**config.mk**
```make
export PLATFORM = ihp-sg13g2
export DESIGN_NAME = onehot_encode_pipe
export DESIGN_NICKNAME = d
export VERILOG_FILES = /design/src/rtl/onehot_pkg.sv /design/src/rtl/onehot_encode_comb.sv /design/src/rtl/onehot_encode_pipe.sv
export SDC_FILE = /design/constraint.sdc
export NUM_CORES = 1
export LEC_CHECK = 0
export BUFFER_PORTS_ARGS = -buffer_cell sg13g2_buf_2
export CAP_MARGIN = 20
export CORE_AREA = 18 18 81 84
export DETAILED_ROUTE_END_ITERATION = 16
export DIE_AREA = 0 0 99 102
export GPL_ROUTABILITY_DRIVEN = 1
export GPL_TIMING_DRIVEN = 0
export PLACE_DENSITY = 0.82
export SYNTH_ARGS = -nofsm -noshare
export SYNTH_HDL_FRONTEND = slang
export SYNTH_SLANG_ARGS = --single-unit
```
**constraint.sdc**
```tcl
create_clock -name clk -period 2.35 [get_ports clk]
set_clock_uncertainty 0.2 [all_clocks]
set_input_delay 0.235 -clock clk [delete_from_list [all_inputs] [get_ports clk]]
set_output_delay 0.235 -clock clk [all_outputs]
set_load 0.05 [all_outputs]
```
**src/rtl/onehot_pkg.sv**
```systemverilog
// Shared types and helpers for the one-hot encoder family.
//   enc_mode_e : how a word with several bits set maps to a binary index
//   flags_t    : word classification carried down the pipeline
//   bin_width  : index width for a given one-hot width (never below 1)
package onehot_pkg;

  typedef enum logic [1:0] {
    ENC_OR  = 2'd0,  // OR of all set indices, no priority
    ENC_LSB = 2'd1,  // lowest set index wins
    ENC_MSB = 2'd2   // highest set index wins
  } enc_mode_e;

  typedef struct packed {
    logic zero;
    logic multi;
  } flags_t;

  function automatic int bin_width(input int values);
    int w;
    w = $clog2(values);
    return (w < 1) ? 1 : w;
  endfunction

endpackage

```
**src/rtl/onehot_encode_comb.sv**
```systemverilog
// Purely combinational one-hot to binary encoder with word classification.
// Ports:
//   vec   : one-hot input word (VALUES bits)
//   bin   : encoded index (bin_width(VALUES) bits), 0 for an all-zero word
//   zero  : no bit set
//   multi : more than one bit set
module onehot_encode_comb
  import onehot_pkg::*;
#(
  parameter int        VALUES = 8,
  parameter enc_mode_e MODE   = ENC_OR,
  localparam int       BIN_W  = bin_width(VALUES)
) (
  input  logic [VALUES-1:0] vec,
  output logic [BIN_W-1:0]  bin,
  output logic              zero,
  output logic              multi
);

  // 'seen' tracks whether a lower bit was already set, which gives both the
  // LSB priority and the multi-hot detection without a popcount adder.
  logic seen;

  always_comb begin
    bin   = '0;
    seen  = 1'b0;
    multi = 1'b0;
    for (int i = 0; i < VALUES; i++) begin
      if (vec[i]) begin
        case (MODE)
          ENC_OR:  bin = bin | BIN_W'(i);
          ENC_LSB: if (!seen) bin = BIN_W'(i);
          default: bin = BIN_W'(i);  // ENC_MSB: last set bit scanned wins
        endcase
        multi = multi | seen;
        seen  = 1'b1;
      end
    end
  end

  assign zero = ~|vec;

endmodule

```
**src/rtl/onehot_encode_pipe.sv**
```systemverilog
// Two-stage, valid/ready handshaked one-hot to binary encoder.
// S1 holds the raw word; S2 holds the encoded index and flags.
// A saturating counter tallies accepted words that are zero or multi-hot.
// Ports:
//   clk, rst_n          : clock, asynchronous active-low reset
//   in_vec/in_valid     : upstream word and its valid
//   in_ready            : upstream word is accepted this cycle
//   out_bin/out_zero/
//   out_multi/out_valid : downstream result and its valid
//   out_ready           : downstream accepts this cycle
//   err_cnt/err_clr     : malformed-word count and its synchronous clear
module onehot_encode_pipe
  import onehot_pkg::*;
#(
  parameter int        VALUES = 8,
  parameter enc_mode_e MODE   = ENC_OR,
  parameter int        CNT_W  = 8,
  localparam int       BIN_W  = bin_width(VALUES)
) (
  input  logic              clk,
  input  logic              rst_n,
  input  logic [VALUES-1:0] in_vec,
  input  logic              in_valid,
  output logic              in_ready,
  output logic [BIN_W-1:0]  out_bin,
  output logic              out_zero,
  output logic              out_multi,
  output logic              out_valid,
  input  logic              out_ready,
  output logic [CNT_W-1:0]  err_cnt,
  input  logic              err_clr
);

  logic              s1_valid_reg;
  logic [VALUES-1:0] s1_vec_reg;
  logic              s2_valid_reg;
  logic [BIN_W-1:0]  s2_bin_reg;
  flags_t            s2_flags_reg;
  logic [CNT_W-1:0]  err_cnt_reg;
  logic [CNT_W-1:0]  err_cnt_next;

  logic              adv1;
  logic              adv2;
  logic              in_fire;
  logic              in_zero;
  logic              in_multi;
  logic              in_seen;
  logic [BIN_W-1:0]  enc_bin;
  logic              enc_zero;
  logic              enc_multi;

  // Each stage moves when it is empty or the stage after it moves, so a full
  // pipe with out_ready=1 still takes a new word every cycle.
  assign adv2     = !s2_valid_reg || out_ready;
  assign adv1     = !s1_valid_reg || adv2;
  assign in_ready = adv1;
  assign in_fire  = in_valid && adv1;

  // Classification of the incoming word, needed at S1 capture for the counter.
  always_comb begin
    in_seen  = 1'b0;
    in_multi = 1'b0;
    for (int i = 0; i < VALUES; i++) begin
      if (in_vec[i]) begin
        in_multi = in_multi | in_seen;
        in_seen  = 1'b1;
      end
    end
  end

  assign in_zero = ~|in_vec;

  onehot_encode_comb #(
    .VALUES (VALUES),
    .MODE   (MODE)
  ) u_enc (
    .vec   (s1_vec_reg),
    .bin   (enc_bin),
    .zero  (enc_zero),
    .multi (enc_multi)
  );

  // Clear first, then count, so clear plus a bad word in one cycle yields 1.
  always_comb begin
    err_cnt_next = err_clr ? '0 : err_cnt_reg;
    if (in_fire && (in_zero || in_multi) && (err_cnt_next != {CNT_W{1'b1}}))
      err_cnt_next = err_cnt_next + CNT_W'(1);
  end

  always_ff @(posedge clk or negedge rst_n) begin
    if (!rst_n) begin
      s1_valid_reg <= 1'b0;
      s1_vec_reg   <= '0;
      s2_valid_reg <= 1'b0;
      s2_bin_reg   <= '0;
      s2_flags_reg <= '0;
      err_cnt_reg  <= '0;
    end else begin
      if (adv1) begin
        s1_valid_reg <= in_valid;
        if (in_valid)
          s1_vec_reg <= in_vec;
      end
      if (adv2) begin
        s2_valid_reg <= s1_valid_reg;
        if (s1_valid_reg) begin
          s2_bin_reg         <= enc_bin;
          s2_flags_reg.zero  <= enc_zero;
          s2_flags_reg.multi <= enc_multi;
        end
      end
      err_cnt_reg <= err_cnt_next;
    end
  end

  assign out_valid = s2_valid_reg;
  assign out_bin   = s2_bin_reg;
  assign out_zero  = s2_flags_reg.zero;
  assign out_multi = s2_flags_reg.multi;
  assign err_cnt   = err_cnt_reg;

endmodule

```
Yosys cells after proc, flatten, opt, wreduce, memory -nomap -nowiden:

Cells that the tools add are included.

* memories kept: 0
* bits in read-only memories: 0
* output and inout bits: 15
* input bits: 13
* latch bits: 0
* logic and storage cells: 72
* flip-flop bits (word level): 23
* RAM bits: 0

* shift operators: 0
* div/mod/pow operators: 0
* mux-type cells: 37
* multipliers: 0
* reductions and logical operators: 14
* bitwise logic cells: 12
* magnitude comparators: 0
* eq/ne operators: 1
* $add $sub $neg: 1

Operator list (number)
* $mux 1: 29
* $mux 8: 2
* $reduce_or 8->1: 2
* $mux 3: 4
* $or 1x1->1: 12
* $add 8x1->8 const B: 1
* $ne 8x8->1 const B: 1
* $logic_not 1->1: 4
* $mux 2: 2
* $reduce_and 2->1: 2
* $logic_and 1x1->1: 3
* $logic_or 1x1->1: 3

Depth between registers and ports, before layout:

Gate-level depths: netlist of run 1.

* depth after elaboration: 18
* depth in mapped cells: 7
* mapped depth without buffers: 6

By module:

From an unflattened synthesis of run 1, not the netlist that was laid out.

* cells, all modules: 124
* area, all modules: 2280.7 um^2

By module, submodules not included
* onehot_encode_pipe: area each 2064.8 um^2, instances 1, seq. area each 1126.7 um^2, cells each 103
* onehot_encode_comb: area each 215.9 um^2, instances 1, seq. area each 0.0 um^2, cells each 21

Worst setup path before layout of run 1:

OpenSTA, ideal clock, no wires.

* path kind: register to register
* from: reg s2_valid_reg, in the netlist out_valid
* to: reg err_cnt_reg[2], in the netlist err_cnt[2]
* setup slack: 0.629 ns
* period minus slack after synthesis: 1.721 ns
* required time: 2.032 ns
* data arrival time: 1.402 ns
* library setup time: 0.118 ns
* path buffers: 1
* stages on the path, launching flop included: 7
* cell sequence: dfrbpq_1 -> nand3b_1 -> nand2_2 -> or4_1 -> buf_4 -> nor3_2 -> mux2_1

* longest elaborated chain between the ends: 7

Ends and longest elaborated chain
* start: declaration: RTL line onehot_encode_pipe.sv:36 `logic s2_valid_reg;`
* start signal: assignment: RTL line onehot_encode_pipe.sv:105 `s2_valid_reg <= s1_valid_reg;`
* $logic_not 1->1: RTL line onehot_encode_pipe.sv:54 `assign adv2 = !s2_valid_reg || out_ready;`
* $logic_or 1x1->1: RTL line onehot_encode_pipe.sv:54
* $logic_or 1x1->1: RTL line onehot_encode_pipe.sv:55 `assign adv1 = !s1_valid_reg || adv2;`
* net in_ready: RTL line onehot_encode_pipe.sv:24 `output logic in_ready,`
* $logic_and 1x1->1: RTL line onehot_encode_pipe.sv:57 `assign in_fire = in_valid && adv1;`
* $logic_and 1x1->1 (2 in series): RTL line onehot_encode_pipe.sv:86 `if (in_fire && (in_zero || in_multi) && (err_cnt_next != {CNT_W{1'b1}}))`
* $mux 8: RTL line onehot_encode_pipe.sv:86
* net err_cnt_next[2]: RTL line onehot_encode_pipe.sv:40 `logic [CNT_W-1:0] err_cnt_next;`
* end signal: assignment: RTL line onehot_encode_pipe.sv:112 `err_cnt_reg <= err_cnt_next;`
* end: declaration: RTL line onehot_encode_pipe.sv:39 `logic [CNT_W-1:0] err_cnt_reg;`

The timed path passes the listed nets, and every way through them passes these cells.
A chain may end at the register's enable or synchronous reset.

Worst setup path after layout of run 1:

* from: reg err_cnt_reg[2], in the netlist err_cnt[2]
* to: reg err_cnt_reg[5], in the netlist err_cnt[5]

* longest elaborated chain between the ends: 4
* elaborated cells between the ends (all ways): 5
* those cells by class: add/sub (1); eq/ne (1); mux (2); reduce/logical (1)

Ends and longest elaborated chain
* $mux 8 (*): RTL line onehot_encode_pipe.sv:85 `err_cnt_next = err_clr ? '0 : err_cnt_reg;`
* branches (longest 2 deep; another with $add 8x1->8)
* $mux 8 (*): RTL line onehot_encode_pipe.sv:86
* net err_cnt_next[5]: RTL line onehot_encode_pipe.sv:40

Mark *: on every way through the listed nets, which the timed path passes.

==> results of run 1 <==
==> metal layers <==
| layer | track usage (%) | share of wire [%] | vias to the layer above |
|---|---|---|---|
| Metal1 | - | - | 554 |
| Metal2 | 14.9 | 54 | 450 |
| Metal3 | 7.99 | 43 | 24 |
| Metal4 | 0.188 | 3.0 | 0 |
| Metal5 | 0 | 0 | - |
==> through the flow <==
step / hold slack [ns] / utilization, % / cell area [um2]
after floorplan: 0.0709 / - / 2160
after global placement: 0.0742 / 59.9 / 2400
after detailed placement: 0.0853 / 61.4 / 2460
after CTS: 0.0197 / 62.6 / 2510
after global routing: 0.0106 / 62.6 / 2510
final: 0.0353 / 62.6 / 2510
==> synthesized netlist by cell type (2+ instances only) <==
cell type / n
dfrbpq_1: 23
a221oi_1: 2
or2_1: 2
buf_1: 2
or4_1: 2
nor2_1: 12
nand2_1: 10
or3_1: 2
inv_1: 12
nor2b_1: 3
nand3b_1: 2
mux2_1: 5
nor3_1: 2
a21o_1: 3
nor4_1: 4
o21ai_1: 12
nand4_1: 7
a21oi_1: 7
nand2b_1: 5
nor3_2: 2
==> cell families (layout without fill, tap and decap cells) <==
logic type      count (synthesis)  count (layout)  synth area share [%]
simple gates                   58              58                  26.2
buf+inv                        15              56                  4.37
flops                          23              23                  52.2
xor+xnor                        1               1                 0.673
mux                             5               5                  4.21
compound gates                 26              26                  12.3
==> layout make-up <==
cell class                 instances  share of cell area, %
buffer                             3                   1.16
clock buffer                       5                   1.81
clock inverter                     1                  0.217
inverter                          12                   2.60
multi-input combinational         90                   37.3
sequential                        23                   44.9
timing repair buffer              35                   12.1
==> power by group through the flow <==
stage,Clock (W),Combinational (W),Sequential [W]
floorplan,0,0.0000558,0.000623
global placement,0,0.000124,0.000593
detailed placement,0,0.000132,0.000596
CTS,0.000127,0.000132,0.000586
global route,0.000139,0.000143,0.000591
finish,0.000122,0.000131,0.000587
==> worst reg2reg max path, stage by stage (launching register included) <==
cell	delay (ns)
dfrbpq_1	0.24
nand4_1	0.25
nor3_2	0.18
and3_1	0.15
or4_1	0.08
buf_4	0.09
buf_1	0.18
o21ai_1	0.10
a21oi_1	0.08
==> final timing paths <==
check,slack (ns),startpoint,cells after the start,endpoint
worst max-delay path,0.68,err_cnt[2]$_DFF_PN0_,8,err_cnt[5]$_DFF_PN0_
worst min register to register,0.10,out_bin[0]$_DFFE_PN0P_,2,out_bin[0]$_DFFE_PN0P_
worst max register to register,0.68,err_cnt[2]$_DFF_PN0_,8,err_cnt[5]$_DFF_PN0_
worst min-delay path,0.04,in_valid,2,s1_valid_reg$_DFFE_PN0P_
min in group asynchronous,0.15,rst_n,2,out_multi$_DFFE_PN0P_
max in group asynchronous,1.50,rst_n,3,err_cnt[6]$_DFF_PN0_
==> impl_metrics.py, run 1 <==
metrics = {
    "outcome": {
        "outcome": "finished clean",
    },
    "yosys": {
        "seq_area_frac_synth_pct": 52.2,
        "syn-cell-area_mm2": 0.00216,
        "synthTopCellsByArea": "dfrbpq_1 52%, o21ai_1 5.0%, mux2_1 4.2%",
        "ys_ff_latch": 23,
        "synth_area_per_cell_um2": 16.9,
        "syn_inst": 128,
        "synth_top_cell_by_area": "dfrbpq_1",
        "ys_warn_count": 1,
        "synthFlopType": "dfrbpq_1",
        "synth_top_area_share_pct": 52.2,
        "synth_cell_types": 29,
        "syn-num-nets": 141,
    },
    "global_route": {
        "grt_first_pass_wirelength_mm": 6.20,
        "grt_max_degree": 9,
        "overflow": 0,
        "grt_use_total_pct": 5.59,
        "grt_pass1_vias": 1002,
        "grt_antenna_before_repair": 0,
    },
    "timing": {
        "drv_fanout": 0,
        "grt_setup_unrepaired": "false",
        "maxSlewHeadroom_pct": 90.9,
        "drv_slew": 0,
        "finalSetupViolCount": 0,
        "worst_slack_ns": 0.680,
        "worst_slew_pin_slew_ns": 0.229,
        "max_clock_freq_mhz": 599,
        "min_period_ns": 1.67,
        "fin_tns_setup_ns": 0,
        "hold_violations": 0,
        "finalCritPeriodShare_pct": 71.1,
    },
    "power_and_ir_drop": {
        "peakVddDrop_v": 0.00330,
        "seqPwrFrac_pct": 69.9,
        "power_density_mw_per_mm2": 334,
        "power_frac_clock_pct": 14.5,
        "power.share.combinational_pct": 15.6,
        "total_power_w": 0.000840,
        "p_leak_nw": 104,
        "p_sw_w": 0.000183,
        "intPower_w": 0.000656,
        "swShare_pct": 21.8,
    },
    "clocking": {
        "ctsRootBufferMaster": "buf_2",
        "cts_made_buffers": 5,
        "cts_setup_buffers": 0,
        "clk_latency_ns": 0.20,
        "cts_resized": 0,
        "cts_tree": "done",
        "clockBufferDepth": 2,
        "clkSinkCount": 23,
        "path_clk_slew_ns": 0.06,
        "cts_hold_buf": 0,
        "htree_levels": 2,
    },
    "die": {
        "n_tap_cell": 0,
        "die_w_um": 99,
        "ios": 28,
        "initial_utilization_pct": 53.8,
        "core_mm2": 0.00401,
        "rows": 17,
        "dieArea_mm2": 0.0101,
        "die_y_um": 102,
    },
    "final_layout": {
        "num-fill-cells": 224,
        "multi_input_area_um2": 936,
        "drive_gt1_share_pct": 23.1,
        "final_common_cell": "buf_2",
        "final_cells": 169,
        "final_cell_mix": "32 x buf_2, 23 x dfrbpq_1, 13 x inv_1",
        "nNetsFinal": 183,
        "n_antenna_cell": 0,
        "area_growth_pct": 16.4,
        "regArea_mm2": 0.00113,
    },
    "route": {
        "drc": 0,
        "drtIter0Drc": 53,
        "postRouteAntennaNets": 0,
        "dr_wl_metal4_um": 114,
        "drt_wl_total_mm": 3.78,
        "viasPerCell": 6.08,
        "wirelength_metal2_mm": 2.05,
        "wl_metal3_mm": 1.61,
        "dr.pass1.iters": 4,
        "avgRoutedWirePerCell_um": 22.4,
        "num_vias": 1028,
    },
    "place": {
        "gp_congestion": 0.514,
        "place_inst": 163,
        "port_buffers": 27,
        "dp_hpwl_mm": 3.04,
        "dpl_worst_slack_ns": 0.651,
    },
    "worst_setup_path": {
        "cp_data_required_time_ns": 2.21,
        "crit_type": "flop to flop",
        "path_cells": "nand4_1 > nor3_2 > and3_1 > or4_1 > buf_4 > buf_1 > o21ai_1 > a21oi_1",
        "crit_path_max_fanout": 8,
        "cpPeakStageDelay_ns": 0.25,
        "critPathSlowestCell": "nand4_1",
        "cp_top_family": "simple AND/OR/NAND/NOR gates",
        "critPathArrivalTime_ns": 1.53,
        "critPathBufInv": 2,
        "worst_setup_path_start_kind": "flop",
        "end_kind": "flop",
    },
    "run": {
        "drv_cap": 0,
    },
    "min_path": {
        "hold_class": "primary input to flop",
    },
}
No activity file was read; power rests on OpenSTA's default activity.
==> run 2, diff against run 1 <==
CORE_AREA = unset   (was 18 18 81 84)
CORE_MARGIN = 18   (was unset)
CORE_UTILIZATION = 54   (was unset)
DIE_AREA = unset   (was 0 0 99 102)
PLACE_DENSITY = 0.81   (was 0.82)
clock period = 1.7 ns   (was 2.35 ns; I/O delays follow)
==> run 2 against run 1 <==
Effect of this change: worst setup slack worse by 0.62 ns; core utilization is 9.4 points higher; hold slack better by 0.062 ns; final cell count is 10% higher; first-iteration DRC count is 43% higher; total power is 41% higher; die area is 2.5% lower; count of clock-buffer cells in the layout stayed put; sequential share of layout area is 3.7 points lower; critical path type is now primary input to flop.
==> impl_metrics.py, run 2 (same netlist as run 1, synthesis figures left out) <==
metrics = {
    "outcome": {
        "outcome": "finished clean",
    },
    "timing": {
        "fin_tns_setup_ns": 0,
        "holdWs_ns": 0.0977,
        "worst_slew_pin_slew_ns": 0.236,
        "finalCritPeriodShare_pct": 96.4,
        "drv_fanout": 0,
        "max_clock_freq_mhz": 610,
        "hold_violations": 0,
        "min_period_ns": 1.64,
        "grt_setup_unrepaired": "false",
        "drv_slew": 0,
        "maxSlewHeadroom_pct": 90.6,
        "finalSetupViolCount": 0,
    },
    "power_and_ir_drop": {
        "power.share.combinational_pct": 17.0,
        "p_sw_w": 0.000259,
        "seqPwrFrac_pct": 68.6,
        "power_density_mw_per_mm2": 432,
        "peakVddDrop_v": 0.00406,
        "p_leak_nw": 83.6,
        "power_frac_clock_pct": 14.4,
        "swShare_pct": 21.9,
        "intPower_w": 0.000923,
    },
    "route": {
        "postRouteAntennaNets": 0,
        "drc": 0,
        "drtIter0Drc": 76,
        "avgRoutedWirePerCell_um": 21.1,
        "viasPerCell": 5.82,
        "num_vias": 1083,
        "dr.pass1.iters": 4,
        "drt_wl_total_mm": 3.93,
    },
    "worst_setup_path": {
        "critPathArrivalTime_ns": 1.52,
        "end_kind": "flop",
        "crit_path_max_fanout": 8,
        "crit_type": "primary input to flop",
        "worst_setup_path_start_kind": "primary input",
        "cp_data_required_time_ns": 1.58,
    },
    "die": {
        "initial_utilization_pct": 56.7,
        "ios": 28,
        "rows": 16,
        "dieArea_mm2": 0.00984,
        "die_w_um": 99.2,
        "die_y_um": 99.2,
        "n_tap_cell": 0,
        "core_mm2": 0.00380,
    },
    "final_layout": {
        "final_common_cell": "buf_2",
        "num-fill-cells": 178,
        "nNetsFinal": 200,
        "area_growth_pct": 26.9,
        "multi_input_area_um2": 936,
        "final_cells": 186,
        "n_antenna_cell": 0,
        "regArea_mm2": 0.00113,
        "post-route-util_pct": 72.0,
        "drive_gt1_share_pct": 22.0,
        "final_cell_mix": "34 x buf_2, 23 x dfrbpq_1, 14 x buf_1",
    },
    "global_route": {
        "grt_first_pass_wirelength_mm": 6.21,
        "overflow": 0,
        "grt_max_degree": 9,
        "grt_pass1_vias": 1081,
        "grt_use_total_pct": 5.87,
        "grt_antenna_before_repair": 0,
    },
    "min_path": {
        "hold_class": "primary input to async pin",
    },
    "place": {
        "place_inst": 163,
        "dp_hpwl_mm": 2.95,
        "port_buffers": 27,
        "gp_congestion": 0.531,
    },
    "clocking": {
        "clkSinkCount": 23,
        "htree_levels": 2,
        "cts_tree": "done",
        "ctsRootBufferMaster": "buf_2",
        "path_clk_slew_ns": 0.07,
        "clk_latency_ns": 0.20,
        "cts_made_buffers": 5,
        "clockBufferDepth": 2,
    },
    "run": {
        "drv_cap": 0,
    },
}
==> run 2: cell count changes in the layout (fill, tap and decap cells not counted) <==
cell / before / now
buf_1: 10 / 14
buf_2: 32 / 34
dlygate4sd3_1: 0 / 11
==> run 2: final timing paths <==
kind                                         from                      to  slack (ns)  cells past startpoint
max in group asynchronous                   rst_n   out_multi$_DFFE_PN0P_        0.88                      3
setup / recovery                        in_vec[6]    err_cnt[2]$_DFF_PN0_        0.06                     10
hold / removal                              rst_n    err_cnt[7]$_DFF_PN0_         0.1                      2
min in group clk           out_bin[0]$_DFFE_PN0P_  out_bin[0]$_DFFE_PN0P_        0.10                      2
hold reg to reg            out_bin[0]$_DFFE_PN0P_  out_bin[0]$_DFFE_PN0P_         0.1                      2
setup reg to reg             err_cnt[1]$_DFF_PN0_    err_cnt[3]$_DFF_PN0_        0.16                      9
==> run 2: stage by stage <==
step                setup slack, ns  area, um2  total power (W)
floorplan                   0.00587       2160         0.000938
global placement              0.182       2400         0.000994
detailed placement           0.0308       2460          0.00100
CTS                          0.0366       2690          0.00118
global route                0.00640       2740          0.00123
finish                       0.0618       2740          0.00118
==> run 2: what timing repair did <==
item,4_1_cts,5_1_grt
endpoints found under the hold margin,12,0
resized for setup,0,1
endpoints found under the setup margin,0,5
hold buffers,11,0
setup buffers,0,6
==> run 2: layout make-up <==
| type | count | share of cell area, % |
|---|---|---|
| Buffer | 3 | 1.06 |
| Clock buffer | 5 | 1.66 |
| Clock inverter | 1 | 0.199 |
| Inverter | 12 | 2.39 |
| Multi-Input combinational cell | 90 | 34.2 |
| Sequential cell | 23 | 41.2 |
| Timing Repair Buffer | 52 | 19.4 |
==> run 2: power by group through the flow <==
| stage | Combinational (W) | Sequential (W) | Clock [W] |
|---|---|---|---|
| after floorplan | 0.0000771 | 0.000861 | 0 |
| after global placement | 0.000173 | 0.000821 | 0 |
| after detailed placement | 0.000182 | 0.000823 | 0 |
| after CTS | 0.000197 | 0.000810 | 0.000176 |
| after global routing | 0.000219 | 0.000813 | 0.000196 |
| final | 0.000200 | 0.000811 | 0.000171 |
==> run 2: layer usage <==
layer	track usage, %	vias to the layer above	wire [um]
Metal1	-	581	-
Metal2	14.5	471	2140
Metal3	9.58	31	1680
Metal4	0	0	109
Metal5	0	-	0
==> run 2: critical path: stages <==
cell and delay, ns:
buf_2 0.06, dlygate4sd3_1 0.37, inv_1 0.04, nand4_1 0.04, nand4_1 0.14, or4_1 0.24
buf_4 0.08, buf_2 0.11, nor3_2 0.09, mux2_1 0.17
==> run 3, diff against run 2 <==
ABC_AREA = 1   (was unset)
CTS_CLUSTER_DIAMETER = 60   (was unset)
==> run 3 against run 2 <==
Effect of this change: hold slack lost 0.017 ns; register-to-register slack improved by 0.17 ns; sequential power is 2% higher; core utilization is 1.8 points lower; via count is 2.2% lower; die area fell by 1.2%; critical endpoint is now err_cnt[6]$_DFF_PN0_.
==> impl_metrics.py, run 3 <==
metrics = {
    "outcome": {
        "outcome": "finished clean",
    },
    "power_and_ir_drop": {
        "power_density_mw_per_mm2": 459,
        "swShare_pct": 22.5,
        "intPower_w": 0.000935,
        "seqPwrFrac_pct": 68.3,
        "total_power_w": 0.00121,
        "power.share.combinational_pct": 17.8,
        "p_leak_nw": 82.8,
        "p_sw_w": 0.000272,
        "power_frac_clock_pct": 13.9,
        "peakVddDrop_v": 0.00258,
    },
    "final_layout": {
        "drive_gt1_share_pct": 23.8,
        "final_cell_mix": "33 x buf_2, 25 x nand2_1, 23 x dfrbpq_1",
        "area_growth_pct": 24.2,
        "stdcell_area_mm2": 0.00263,
        "nNetsFinal": 203,
        "n_antenna_cell": 0,
        "final_common_cell": "buf_2",
    },
    "clocking": {
        "clkSinkCount": 23,
        "htree_levels": 2,
        "cts_resized": 0,
        "path_clk_slew_ns": 0.06,
        "ctsRootBufferMaster": "buf_2",
        "cts_made_buffers": 5,
        "clk_latency_ns": 0.20,
        "cts_tree": "done",
        "clockBufferDepth": 2,
    },
    "worst_setup_path": {
        "worst_setup_path_start_kind": "primary input",
        "critPathSlowestCell": "dlygate4sd3_1",
        "crit_type": "primary input to flop",
        "end_kind": "flop",
        "worstRegToRegCells": 8,
        "crit_path_max_fanout": 7,
        "cp_data_required_time_ns": 1.58,
        "cp_top_family": "simple AND/OR/NAND/NOR gates",
        "path_cells": "dlygate4sd3_1 > buf_2 > inv_1 > nand3_1 > nand2_2 > a21oi_2 > nand4_1 > buf_2 > nor3_2 > nand3_1 > nand2_1",
        "critPathArrivalTime_ns": 1.47,
        "cpPeakStageDelay_ns": 0.35,
        "path_depth": 11,
        "critPathBufInv": 4,
    },
    "die": {
        "n_tap_cell": 0,
        "core_mm2": 0.00374,
        "die_y_um": 98.6,
        "rows": 16,
        "initial_utilization_pct": 56.5,
        "ios": 28,
        "die_w_um": 98.6,
        "dieArea_mm2": 0.00973,
    },
    "global_route": {
        "grt_pass1_vias": 1050,
        "overflow": 0,
        "grt_use_total_pct": 5.85,
        "grt_antenna_before_repair": 0,
        "grt_max_degree": 9,
        "grt_first_pass_wirelength_mm": 6.09,
    },
    "yosys": {
        "syn-cell-area_mm2": 0.00212,
        "synth_area_per_cell_um2": 15.2,
        "syn-num-nets": 152,
        "synthTopCellsByArea": "dfrbpq_1 53%, nand2_1 8.6%, o21ai_1 5.6%",
        "ys_ff_latch": 23,
        "syn_inst": 139,
        "seq_area_frac_synth_pct": 53.2,
        "synth_cell_types": 26,
        "synth_top_area_share_pct": 53.2,
        "yosys-top-cells-count": "25 x nand2_1, 23 x dfrbpq_1, 19 x inv_1, 13 x o21ai_1, 11 x nor2_1",
        "ys_warn_count": 1,
        "synth_top_cell_by_area": "dfrbpq_1",
        "yosysMostFrequentCell": "nand2_1",
        "synthFlopType": "dfrbpq_1",
    },
    "route": {
        "postRouteAntennaNets": 0,
        "drt_wl_total_mm": 3.72,
        "drtIter0Drc": 61,
        "dr.pass1.iters": 4,
        "viasPerCell": 5.60,
        "drc": 0,
        "num_vias": 1059,
        "avgRoutedWirePerCell_um": 19.7,
    },
    "place": {
        "dpl_worst_slack_ns": 0.114,
        "gp_congestion": 0.471,
        "port_buffers": 27,
        "dpl_cell_area_mm2": 0.00240,
        "dp_hpwl_mm": 2.92,
    },
    "timing": {
        "maxSlewHeadroom_pct": 91.3,
        "hold_violations": 0,
        "max_clock_freq_mhz": 627,
        "min_period_ns": 1.59,
        "worst_slack_ns": 0.106,
        "drv_fanout": 0,
        "worst_slew_pin_slew_ns": 0.219,
        "finalCritPeriodShare_pct": 93.8,
        "drv_slew": 0,
        "finalSetupViolCount": 0,
    },
    "min_path": {
        "hold_depth": 3,
        "hold_class": "primary input to flop",
    },
    "run": {
        "drv_cap": 0,
    },
}
run 3: cell types whose count changed after synthesis, sizes merged, moves of 3 or more:
| cell | previous run | this run |
|---|---|---|
| mux2 | 5 | 2 |
| nand2 | 11 | 27 |
| nand2b | 5 | 2 |
| nor4 | 5 | 1 |
| inv | 12 | 22 |
| nand4 | 7 | 4 |
| nand3 | 1 | 10 |
run 3: worst paths after layout:
| check | start | to | slack, ns |
|---|---|---|---|
| min in group asynchronous | rst_n | out_zero$_DFFE_PN0P_ | 0.10 |
| setup reg to reg | out_valid$_DFFE_PN0P_ | err_cnt[6]$_DFF_PN0_ | 0.33 |
| hold / removal | in_valid | s1_vec_reg[1]$_DFFE_PN0P_ | 0.08 |
| max in group asynchronous | rst_n | err_cnt[5]$_DFF_PN0_ | 0.91 |
| setup / recovery | out_ready | err_cnt[6]$_DFF_PN0_ | 0.11 |
| hold reg to reg | s1_valid_reg$_DFFE_PN0P_ | out_valid$_DFFE_PN0P_ | 0.10 |
run 3: tightest hold or removal path: stages:
cell and delay, ns:
buf_2 0.06, nand2_2 0.08, mux2_1 0.14
run 3: cell families (layout without fill, tap and decap cells):
logic type | count (synthesis) | count (layout) | share of synthesized area [%]
XOR/XNOR | 2 | 2 | 1.37
buffers and inverters | 23 | 73 | 6.26
flip-flops | 23 | 23 | 53.2
multiplexers | 2 | 2 | 1.80
AND/OR/NAND/NOR | 63 | 63 | 25.5
AO/OA/AOI/OAI | 26 | 26 | 11.9
run 3: routing by layer:
metal   GRT usage, %  wire (um)  up-vias
Metal1             -          -      572
Metal2          15.8       2090      457
Metal3          8.16       1480       30
Metal4         0.466        150        0
Metal5             0          0        -
run 3: final cells by class:
| type | instances | area [um2] |
|---|---|---|
| flip-flops and latches | 23 | 1130 |
| fillers | 193 | 1120 |
| multi-input cells | 93 | 858 |
| repair buffers | 44 | 461 |
| inverters | 22 | 125 |
| clock buffers | 5 | 45.4 |
| plain buffers | 1 | 7.26 |
| clock inverters | 1 | 5.44 |
run 3: metrics by stage:
stage / TNS (ns) / hold slack [ns] / utilization (%) / std cells
detailed placement: 0 / 0.0854 / 64.1 / 171
CTS: 0 / 0.00477 / 69.3 / 186
global route: -0.0111 / 0.0819 / 70.2 / 189
finish: 0 / 0.0806 / 70.2 / 189
floorplan: 0 / 0.0513 / - / 139
global placement: 0 / 0.0798 / 63.1 / 166
run 3: power by group through the flow:
stage	clock network, W	registers, W	logic (W)
6_report	0.000168	0.000825	0.000215
5_1_grt	0.000193	0.000829	0.000236
4_1_cts	0.000173	0.000825	0.000214
3_5_place_dp	0	0.000837	0.000202
3_3_place_gp	0	0.000836	0.000194
2_1_floorplan	0	0.000888	0.0000797
run 3: timing repair:
action	4_1_cts	5_1_grt
hold buffers	9	1
hold endpoints to repair	9	1
setup endpoints to repair	0	4
setup buffers	0	2
